$ cat src/rtl/opc7_pkg.sv
// Shared definitions for the OPC7 32-bit CPU to 8-bit memory bridge:
// FSM state encoding, lane count and the legal wait-state range.
package opc7_pkg;

  typedef enum logic [1:0] {
    ST_IDLE   = 2'd0,
    ST_ACCESS = 2'd1,
    ST_DONE   = 2'd2
  } state_t;

  localparam int LANES           = 4;
  localparam int WAIT_STATES_MAX = 7;

  // Last wait-counter value of a byte lane; out-of-range settings saturate
  // so the 3-bit counter can always reach its terminal count.
  function automatic logic [2:0] wait_last(input int ws);
    if (ws > WAIT_STATES_MAX) begin
      return 3'(WAIT_STATES_MAX);
    end
    if (ws < 0) begin
      return 3'd0;
    end
    return 3'(ws);
  endfunction

endpackage

$ cat src/rtl/opc7_mem8_bridge.sv
// Bridges a 32-bit word-addressed CPU bus onto an 8-bit byte-wide memory,
// splitting each word access into four little-endian byte cycles.
module opc7_mem8_bridge
  import opc7_pkg::*;
#(
  parameter int WAIT_STATES = 1
) (
  input  logic        clk,
  input  logic        reset,
  input  logic [19:0] cpu_addr,
  input  logic [31:0] cpu_dout,
  input  logic        cpu_rnw,
  input  logic        cpu_vpa,
  input  logic        cpu_vda,
  input  logic        cpu_vio,
  output logic [31:0] cpu_din,
  output logic        cpu_clken,
  output logic [21:0] mem_addr,
  output logic [7:0]  mem_wdata,
  input  logic [7:0]  mem_rdata,
  output logic        mem_ce,
  output logic        mem_oe,
  output logic        mem_we,
  output logic        io_sel,
  output logic        io_rnw,
  output logic [19:0] io_addr,
  output logic [31:0] io_wdata,
  input  logic [31:0] io_rdata
);

  localparam logic [2:0] WAIT_LAST = wait_last(WAIT_STATES);

  state_t      state_reg, state_next;
  logic [1:0]  lane_reg, lane_next;
  logic [2:0]  wait_reg, wait_next;
  logic [19:0] addr_reg;
  logic [31:0] dout_reg;
  logic        rnw_reg;
  logic [31:0] asm_reg;
  logic [31:0] din_reg;

  logic        start;
  logic        lane_last;
  logic        io_cycle;
  logic        in_access;
  logic        in_done;
  logic [7:0]  dout_lanes [LANES];

  genvar gi;
  generate
    for (gi = 0; gi < LANES; gi++) begin : g_lane
      assign dout_lanes[gi] = dout_reg[8*gi +: 8];
    end
  endgenerate

  always_comb begin
    state_next = state_reg;
    lane_next  = lane_reg;
    wait_next  = wait_reg;
    start      = 1'b0;
    lane_last  = 1'b0;
    case (state_reg)
      ST_IDLE: begin
        // I/O qualifier wins: that cycle is passed straight through instead.
        if (!cpu_vio && (cpu_vpa || cpu_vda)) begin
          start      = 1'b1;
          state_next = ST_ACCESS;
          lane_next  = 2'd0;
          wait_next  = 3'd0;
        end
      end
      ST_ACCESS: begin
        if (wait_reg == WAIT_LAST) begin
          lane_last = 1'b1;
          wait_next = 3'd0;
          if (lane_reg == 2'd3) begin
            state_next = ST_DONE;
            lane_next  = 2'd0;
          end else begin
            lane_next = lane_reg + 2'd1;
          end
        end else begin
          wait_next = wait_reg + 3'd1;
        end
      end
      ST_DONE: begin
        state_next = ST_IDLE;
      end
      default: begin
        state_next = ST_IDLE;
      end
    endcase
  end

  always_ff @(posedge clk or posedge reset) begin
    if (reset) begin
      state_reg <= ST_IDLE;
      lane_reg  <= 2'd0;
      wait_reg  <= 3'd0;
      addr_reg  <= '0;
      dout_reg  <= '0;
      rnw_reg   <= 1'b0;
      asm_reg   <= '0;
      din_reg   <= '0;
    end else begin
      state_reg <= state_next;
      lane_reg  <= lane_next;
      wait_reg  <= wait_next;
      if (start) begin
        addr_reg <= cpu_addr;
        dout_reg <= cpu_dout;
        rnw_reg  <= cpu_rnw;
      end
      if (lane_last && rnw_reg) begin
        asm_reg[8*lane_reg +: 8] <= mem_rdata;
      end
      // Read word is held for the CPU once the access completes.
      if (state_reg == ST_DONE && rnw_reg) begin
        din_reg <= asm_reg;
      end
    end
  end

  // Reset gates the combinational outputs so nothing leaks while it is held.
  assign io_cycle  = !reset && (state_reg == ST_IDLE) && cpu_vio;
  assign in_access = !reset && (state_reg == ST_ACCESS);
  assign in_done   = !reset && (state_reg == ST_DONE);

  assign cpu_clken = !(in_access || (start && !reset));

  assign mem_ce    = in_access;
  assign mem_oe    = in_access && rnw_reg;
  assign mem_we    = in_access && !rnw_reg;
  assign mem_addr  = in_access ? {addr_reg, lane_reg} : 22'd0;
  assign mem_wdata = in_access ? dout_lanes[lane_reg] : 8'd0;

  assign io_sel    = io_cycle;
  assign io_rnw    = io_cycle ? cpu_rnw : 1'b1;
  assign io_addr   = cpu_addr;
  assign io_wdata  = cpu_dout;

  assign cpu_din   = reset    ? 32'd0 :
                     io_cycle ? io_rdata :
                     in_done  ? asm_reg : din_reg;

endmodule

$ cat config.mk
export PLATFORM = asap7
export DESIGN_NAME = opc7_mem8_bridge
export DESIGN_NICKNAME = d
export VERILOG_FILES = /design/src/rtl/opc7_pkg.sv /design/src/rtl/opc7_mem8_bridge.sv
export SDC_FILE = /design/constraint.sdc
export NUM_CORES = 1
export LEC_CHECK = 0
export ABC_AREA = 1
export BUFFER_PORTS_ARGS = -buffer_cell BUFx2_ASAP7_75t_R
export CORE_AREA = 1 1 22.3 11.9
export CORNER = BC
export CTS_BUF_LIST = BUFx4_ASAP7_75t_R
export CTS_CLUSTER_DIAMETER = 30
export DETAILED_ROUTE_END_ITERATION = 12
export DIE_AREA = 0 0 23.3 12.9
export HOLD_SLACK_MARGIN = 5.0
export PLACE_DENSITY = 0.82
export SETUP_SLACK_MARGIN = 2.0
export SLEW_MARGIN = 20
export SYNTH_ARGS = -nofsm -noshare
export SYNTH_HDL_FRONTEND = slang
export SYNTH_SLANG_ARGS = --single-unit
$ cat constraint.sdc
# times in ps, capacitances in fF
create_clock -name clk -period 371 [get_ports clk]
set_clock_uncertainty 10 [all_clocks]
set_input_delay 18.55 -clock clk [delete_from_list [all_inputs] [get_ports clk]]
set_output_delay 18.55 -clock clk [all_outputs]
set_load 1 [all_outputs]
==> metrics.log, run 1 <==
[metrics] fraction of registers with async set/reset: 100.0%
[metrics] clock transition at the register clock pins on the worst setup and hold paths after CTS: 18 ps
[metrics] mapped cell area: 112.0 um2
[metrics] final weighted congestion of routability-driven global placement: 0.5937
[metrics] number of inserted diodes: 0
[metrics] CTS root buf: BUFx4_ASAP7_75t_R
[metrics] IO Count: 218
[metrics] TritonRoute pass-1 iters: 4
[metrics] wire length of the first global-routing pass: 4508 um
[metrics] Setup Viol. Count Final: 0
[metrics] routed wire length on M3: 1306 um
[metrics] # rows: 40
[metrics] worst vdd ir: 7265 uV
[metrics] Antenna Violating Nets Remaining: 0
[metrics] setup repair after global routing missed its margin: false
[metrics] CTS buffer count: 17
[metrics] post-route clock period utilization: 87.02%
[metrics] clock tree from TritonCTS: built
[metrics] endpoint kind of the worst setup timing path: output port
[metrics] data required time at the worst endpoint: 342 ps
[metrics] max capacitance violation total: 0
[metrics] most frequent cells after synthesis: DFFASRHQNx1_ASAP7_75t_R (124), BUFx2_ASAP7_75t_R (94), OA21x2_ASAP7_75t_R (92)
[metrics] Layout Nets: 1382
[metrics] overall die area: 300.6 um2
[metrics] Yosys Warn Count: 1
[metrics] number of endpoints with negative hold slack in the final report: 0
[metrics] largest area contributor in the netlist: DFFASRHQNx1_ASAP7_75t_R
[metrics] internal power: 0.001479 W
[metrics] cell count after synthesis: 803
[metrics] detailed-routing wirelength on M2: 1024 um
[metrics] type of the worst setup path: reg -> out
[metrics] Least-Margin Pin Slew: 155.0 ps
[metrics] Avg Inst Size Synth: 0.1395 um2
[metrics] die width: 23.30 um
[metrics] Net Sw Frac: 40.65%
[metrics] proportion of layout cells with a drive suffix above 1: 48.34%
[metrics] top post-synthesis cells by area: DFFASRHQNx1_ASAP7_75t_R (42%), OA21x2_ASAP7_75t_R (8.4%), OAI21x1_ASAP7_75t_R (6.9%)
[metrics] vias per inst: 6.756
[metrics] min cycle time layout: 322.8 ps
[metrics] Pwr per Cell Area: 16930 mW/mm2
[metrics] relative contribution of sequential cells to total power: 35.9%
[metrics] die extent in y: 12.90 um
[metrics] total count of max-transition violations in the final report: 0
[metrics] starting utilization of the core area: 48.87%
[metrics] run status: finished clean
[metrics] number of vias in the routed layout: 9289
[metrics] number of global-route vias before repair: 9016
[metrics] H-tree level count: 4
[metrics] post-synth cell types: 30
[metrics] Syn-to-layout area delta: 31.42%
[metrics] part of the total power dissipated in combinational logic: 50.9%
[metrics] Max FO, Critical Path: 35
[metrics] top cell type's share of synthesized area: 41.96%
[metrics] Max-Slew Margin vs Limit: 51.57%
[metrics] # DRC: 0
[metrics] largest net degree at the start of global routing: 58
[metrics] placed instance count: 1127
[metrics] routed len/inst: 2.087 um
[metrics] sort of element at the start of the critical path: flip-flop
[metrics] Iter 0 DRT Violations: 302
[metrics] insertion delay to the later sink of the worst-skew pair: 56 ps
[metrics] sequential share of the synthesized area: 41.96%
[metrics] worst endpoint data arrival time: 294 ps
[metrics] overall routing resource usage: 11.95%
[metrics] sum of overflow across all layers after global routing: 0
[metrics] worst min-delay path class: in -> async
[metrics] cell with the most instances after synthesis: DFFASRHQNx1_ASAP7_75t_R
[metrics] non-filler cells in the finished layout: 1375
[metrics] net load switching power: 0.001013 W
[metrics] most instantiated flip-flop cell in the synthesis netlist: DFFASRHQNx1_ASAP7_75t_R
[metrics] M4 layer wire length in the routed design: 394 um
[metrics] leakage component of the power: 75.83 nW
[metrics] sum of routed wire length over all layers: 2869 um
[metrics] clock share of power: 13.1%
[metrics] core area: 229.2 um2
[metrics] setup_tns: 0 ps
[metrics] DPL Wire Length: 1904 um
[metrics] clock sink count: 124
[metrics] post-synthesis register bit count: 124
[metrics] maximum achievable frequency: 3.098 GHz
[metrics] buffer depth of the longest clock path: 2
[metrics] Buffers on Ports: 217
[worst max-delay path, cell delays in order (launching register included)]
cell and delay (ps):
DFFASRHQNx1_ASAP7_75t_R 66, AND3x1_ASAP7_75t_R 24, NAND2x2_ASAP7_75t_R 56, BUFx6f_ASAP7_75t_R 33, OA21x2_ASAP7_75t_R 21, AOI21x1_ASAP7_75t_R 7
BUFx2_ASAP7_75t_R 16
[layer usage]
layer / vias to the layer above / part of all wire, % / global-route usage (%)
M4: 193 / 14 / 5.163
M2: 4939 / 36 / 28.31
M3: 741 / 46 / 22.21
M5: 4 / 4.9 / 3.453
M1: 3412 / - / -
M6: 0 / 0.14 / 0
M7: - / 0 / 0
[path summary, 6_finish.rpt]
check	to	slack, ps	from	depth (start not counted)
worst max-delay path	cpu_din[25]	48	state_reg[1]	6
worst min-delay path	asm_reg[31]	8	reset	5
worst max register to register	asm_reg[24]	102	state_reg[1]	7
worst min register to register	dout_reg[21]	38	dout_reg[21]	2
max in group asynchronous	dout_reg[19]	202	reset	6
min in group clk	state_reg[0]	9	cpu_vpa	5
[what timing repair did]
action / in CTS / in global routing
hold buffers: 217 / 0
setup endpoints to repair: 0 / 15
resized for setup: 0 / 1
hold endpoints to repair: 159 / 0
setup buffers: 0 / 1
[power by group through the flow]
stage / Clock (W) / Sequential (W) / Combinational, W
floorplan: 0 / 0.000887 / 0.000981
global placement: 0 / 0.000901 / 0.00115
detailed placement: 0 / 0.000903 / 0.00116
CTS: 0.000329 / 0.000893 / 0.00126
global route: 0.000348 / 0.000905 / 0.00133
finish: 0.000327 / 0.000895 / 0.00127
[cell usage in the layout, fill, tap and decap left out, drive strengths merged]
cell type	n
INV	94
OA21	92
NAND2	114
BUF	471
NAND3	34
AND3	39
NOR2	29
DFFASRHQN	124
TIEHI	124
OAI21	66
AND4	1
AO211	1
AO21	50
XOR2	1
NOR3	1
OAI22	2
AND2	2
AOI21	33
AO22	16
XNOR2	1
[stage by stage]
| step | hold WS, ps | total power (W) | utilization (%) | cell area, um2 | worst slack, ps |
|---|---|---|---|---|---|
| global placement | 25.89 | 0.002047 | 56.11 | 128.6 | 74.45 |
| detailed placement | 26.08 | 0.002061 | 56.11 | 128.6 | 68.65 |
| global route | 5.888 | 0.002583 | 64.23 | 147.2 | 33.27 |
| floorplan | 13.43 | 0.001868 | - | 117.4 | 80.87 |
| finish | 7.612 | 0.002492 | 64.23 | 147.2 | 48.17 |
| CTS | 5.714 | 0.002478 | 64.19 | 147.1 | 5.362 |
[kinds of logic after synthesis]
family / count (synthesis) / synth area share, %
buffers and inverters: 196 / 11.25
other: 1 / 0.03905
flip-flops: 124 / 41.96
AO/OA/AOI/OAI: 260 / 24.94
AND/OR/NAND/NOR: 220 / 21.53
XOR/XNOR: 2 / 0.2863
[cell type report]
class / instances / area, um2
Clock buffer: 20 / 2.041
Clock inverter: 10 / 0.6415
Fill cell: 1114 / 81.98
Inverter: 84 / 3.922
Multi-Input combinational cell: 482 / 52.49
Sequential cell: 124 / 47.01
Tap cell: 80 / 2.333
Tie cell: 124 / 5.424
Timing Repair Buffer: 451 / 33.36
Power figures use the tool's default switching activity.
==> run 2, diff against run 1 <==
--- a/config.mk
+++ b/config.mk
@@ -5,16 +5,16 @@
 export SDC_FILE = /design/constraint.sdc
 export NUM_CORES = 1
 export LEC_CHECK = 0
-export ABC_AREA = 1
+export ABC_AREA = 0
 export BUFFER_PORTS_ARGS = -buffer_cell BUFx2_ASAP7_75t_R
-export CORE_AREA = 1 1 22.3 11.9
+export CORE_AREA = 1 1 21.3 11.4
 export CORNER = BC
 export CTS_BUF_LIST = BUFx4_ASAP7_75t_R
 export CTS_CLUSTER_DIAMETER = 30
 export DETAILED_ROUTE_END_ITERATION = 12
-export DIE_AREA = 0 0 23.3 12.9
+export DIE_AREA = 0 0 22.3 12.4
 export HOLD_SLACK_MARGIN = 5.0
-export PLACE_DENSITY = 0.82
+export PLACE_DENSITY = 0.83
 export SETUP_SLACK_MARGIN = 2.0
 export SLEW_MARGIN = 20
 export SYNTH_ARGS = -nofsm -noshare
==> metrics.log, run 2 <==
[metrics] Avg Inst Size Synth: 0.1396 um2
[metrics] Syn-to-layout area delta: 35.91%
[metrics] clock sink count: 124
[metrics] largest area contributor in the netlist: DFFASRHQNx1_ASAP7_75t_R
[metrics] data required time at the worst endpoint: 342 ps
[metrics] max capacitance violation total: 0
[metrics] sum of routed wire length over all layers: 2750 um
[metrics] Yosys Warn Count: 1
[metrics] die width: 22.30 um
[metrics] post-synthesis register bit count: 124
[metrics] total placed instance area: 117.9 um2
[metrics] starting utilization of the core area: 48.90%
[metrics] clock transition at the register clock pins on the worst setup and hold paths after CTS: 17 ps
[metrics] setup_tns: 0 ps
[metrics] IO Count: 218
[metrics] combinational family with the most area after synthesis: compound AO/OA/AOI/OAI gates
[metrics] CTS buffer count: 17
[metrics] overall routing resource usage: 11.87%
[metrics] H-tree level count: 4
[metrics] wire length of the first global-routing pass: 4198 um
[metrics] final critical-path setup slack: 47.33 ps
[metrics] type of the worst setup path: reg -> out
[metrics] Iter 0 DRT Violations: 358
[metrics] fraction of registers with async set/reset: 100.0%
[metrics] CTS root buf: BUFx4_ASAP7_75t_R
[metrics] cell with the most instances after synthesis: NAND2x1_ASAP7_75t_R
[metrics] endpoint kind of the worst setup timing path: output port
[metrics] Max FO, Critical Path: 32
[metrics] routed len/inst: 2.088 um
[metrics] vias per inst: 6.824
[metrics] part of the total power dissipated in combinational logic: 49.7%
[metrics] clock tree from TritonCTS: built
[metrics] Least-Margin Pin Slew: 220.0 ps
[metrics] most frequent cells after synthesis: NAND2x1_ASAP7_75t_R (136), DFFASRHQNx1_ASAP7_75t_R (124), OA21x2_ASAP7_75t_R (120)
[metrics] buffer depth of the longest clock path: 2
[metrics] Buffers on Ports: 217
[metrics] pre-CTS setup slack: 111.6 ps
[metrics] most common cell after layout, fill and taps aside: BUFx2_ASAP7_75t_R
[metrics] hold slack final: 9.460 ps
[metrics] number of inserted diodes: 0
[metrics] compound-cell area share of the yosys netlist: 23.59%
[metrics] clock share of power: 12.2%
[metrics] net load switching power: 0.001008 W
[metrics] Net Sw Frac: 36.68%
[metrics] run status: finished clean
[metrics] # DRC: 0
[metrics] largest net degree at the start of global routing: 125
[metrics] TritonRoute pass-1 iters: 4
[metrics] insertion delay to the later sink of the worst-skew pair: 56 ps
[metrics] proportion of layout cells with a drive suffix above 1: 52.14%
[metrics] post-synthesis share of cell area spent on full adders, half adders and majority gates: 0%
[metrics] Max-Slew Margin vs Limit: 31.24%
[metrics] Setup Viol. Count Final: 0
[metrics] core area: 207.8 um2
[metrics] post-route clock period utilization: 87.24%
[metrics] number of buffers inserted by post-CTS setup repair: 0
[metrics] xor and xnor area share after synthesis: 0%
[metrics] simple-gate portion of the synthesized area: 19.27%
[metrics] cell count after synthesis: 728
[metrics] sum of overflow across all layers after global routing: 0
[metrics] Final Util: 66.46%
[metrics] final non-filler cell area: 138.1 um2
[metrics] final weighted congestion of routability-driven global placement: 0.5594
[metrics] sort of element at the start of the critical path: flip-flop
[metrics] mapped cell area: 101.6 um2
[metrics] total count of max-transition violations in the final report: 0
[metrics] Pwr per Cell Area: 19900 mW/mm2
[metrics] # rows: 38
[metrics] top post-synthesis cells by area: DFFASRHQNx1_ASAP7_75t_R (46%), OA21x2_ASAP7_75t_R (12%), NAND2x1_ASAP7_75t_R (12%)
[metrics] worst endpoint data arrival time: 295 ps
[metrics] min cycle time layout: 323.7 ps
[metrics] setup repair after global routing missed its margin: false
[metrics] sequential share of the synthesized area: 46.27%
[metrics] layout filler cell count: 1008
[metrics] overall die area: 276.5 um2
[metrics] DPL Wire Length: 1652 um
[metrics] top cell type's share of synthesized area: 46.27%
[metrics] number of endpoints with negative hold slack in the final report: 0
[metrics] maximum achievable frequency: 3.090 GHz
[metrics] relative contribution of sequential cells to total power: 38.2%
[metrics] leakage component of the power: 68.35 nW
[metrics] post-synth cell types: 24
[metrics] Antenna Violating Nets Remaining: 0
[metrics] number of global-route vias before repair: 8166
[metrics] Layout Nets: 1327
[metrics] worst vdd ir: 6035 uV
[metrics] most frequent cells in the layout: BUFx2_ASAP7_75t_R (456), NAND2x1_ASAP7_75t_R (136), DFFASRHQNx1_ASAP7_75t_R (124), TIEHIx1_ASAP7_75t_R (124), OA21x2_ASAP7_75t_R (120)
[metrics] die extent in y: 12.40 um
[metrics] worst min-delay path class: in -> reg
[metrics] internal power: 0.001740 W
[metrics] number of vias in the routed layout: 8987
[metrics] setup slack on the worst flop-to-flop path: 86 ps
[metrics] most instantiated flip-flop cell in the synthesis netlist: DFFASRHQNx1_ASAP7_75t_R
==> run 2: cell count changes after synthesis, moves of 17 or more <==
| cell | previous run | this run |
|---|---|---|
| NAND2x2_ASAP7_75t_R | 31 | 0 |
| NAND2x1_ASAP7_75t_R | 83 | 136 |
| OAI21x1_ASAP7_75t_R | 66 | 1 |
| AND3x1_ASAP7_75t_R | 39 | 13 |
| OA21x2_ASAP7_75t_R | 92 | 120 |
| AO21x1_ASAP7_75t_R | 50 | 11 |
| OA211x2_ASAP7_75t_R | 0 | 17 |
| AO221x1_ASAP7_75t_R | 0 | 32 |
| INVx1_ASAP7_75t_R | 75 | 58 |
| NAND3x1_ASAP7_75t_R | 33 | 0 |
| OR3x1_ASAP7_75t_R | 0 | 26 |
==> run 2: kinds of logic after synthesis <==
logic type | after synthesis
compound gates | 215
simple gates | 221
other cells | 1
flops | 124
buf+inv | 167
==> run 2: path summary, 6_finish.rpt <==
path                       cells after the start            to          from
max reg2reg                                    6  dout_reg[18]  state_reg[0]
min in group asynchronous                      4   din_reg[12]         reset
min                                            5   asm_reg[24]  mem_rdata[0]
max in group asynchronous                      4   asm_reg[29]         reset
max                                            5   cpu_din[16]  state_reg[0]
min reg2reg                                    1   wait_reg[2]   wait_reg[2]
==> run 2: layout make-up <==
| type | instances | area (um2) | area share (%) |
|---|---|---|---|
| flip-flops and latches | 124 | 47.01 | 34.04 |
| multi-input cells | 436 | 43.59 | 31.57 |
| repair buffers | 466 | 34.35 | 24.88 |
| tie cells | 124 | 5.424 | 3.928 |
| inverters | 60 | 2.683 | 1.943 |
| well taps | 76 | 2.216 | 1.605 |
| clock buffers | 18 | 1.837 | 1.331 |
| clock inverters | 13 | 0.9623 | 0.6969 |
==> run 2: critical path, stage by stage, from the launching register on <==
cell,delay (ps)
DFFASRHQNx1_ASAP7_75t_R,67
INVx2_ASAP7_75t_R,16
OR3x1_ASAP7_75t_R,76
AO221x1_ASAP7_75t_R,44
AOI21x1_ASAP7_75t_R,11
BUFx2_ASAP7_75t_R,18
==> run 2: through the flow <==
| stage | cells | power, W |
|---|---|---|
| global route | 1317 | 0.002836 |
| CTS | 1294 | 0.002716 |
| finish | 1317 | 0.002748 |
| floorplan | 851 | 0.002034 |
| global placement | 1047 | 0.002219 |
| detailed placement | 1047 | 0.002231 |
==> run 2: layer usage <==
layer | share of wire, % | wire, um | GRT usage, %
M2 | 35 | 953 | 28.73
M5 | 4.3 | 118 | 3.288
M3 | 46 | 1276 | 22.19
M7 | 0 | 0 | 0
M4 | 15 | 402 | 4.438
M6 | 0 | 0 | 0
==> run 2: timing repair <==
item | CTS | global route
hold endpoints to repair | 90 | 23
resized for setup | 0 | 0
hold buffers | 216 | 23
==> run 2: power groups by stage <==
stage	registers [W]	logic [W]	clock network, W
after floorplan	0.00101	0.00102	0
after global placement	0.00105	0.00116	0
after detailed placement	0.00105	0.00118	0
after CTS	0.00104	0.00134	0.000336
after global routing	0.00106	0.00142	0.000354
final	0.00105	0.00136	0.000334
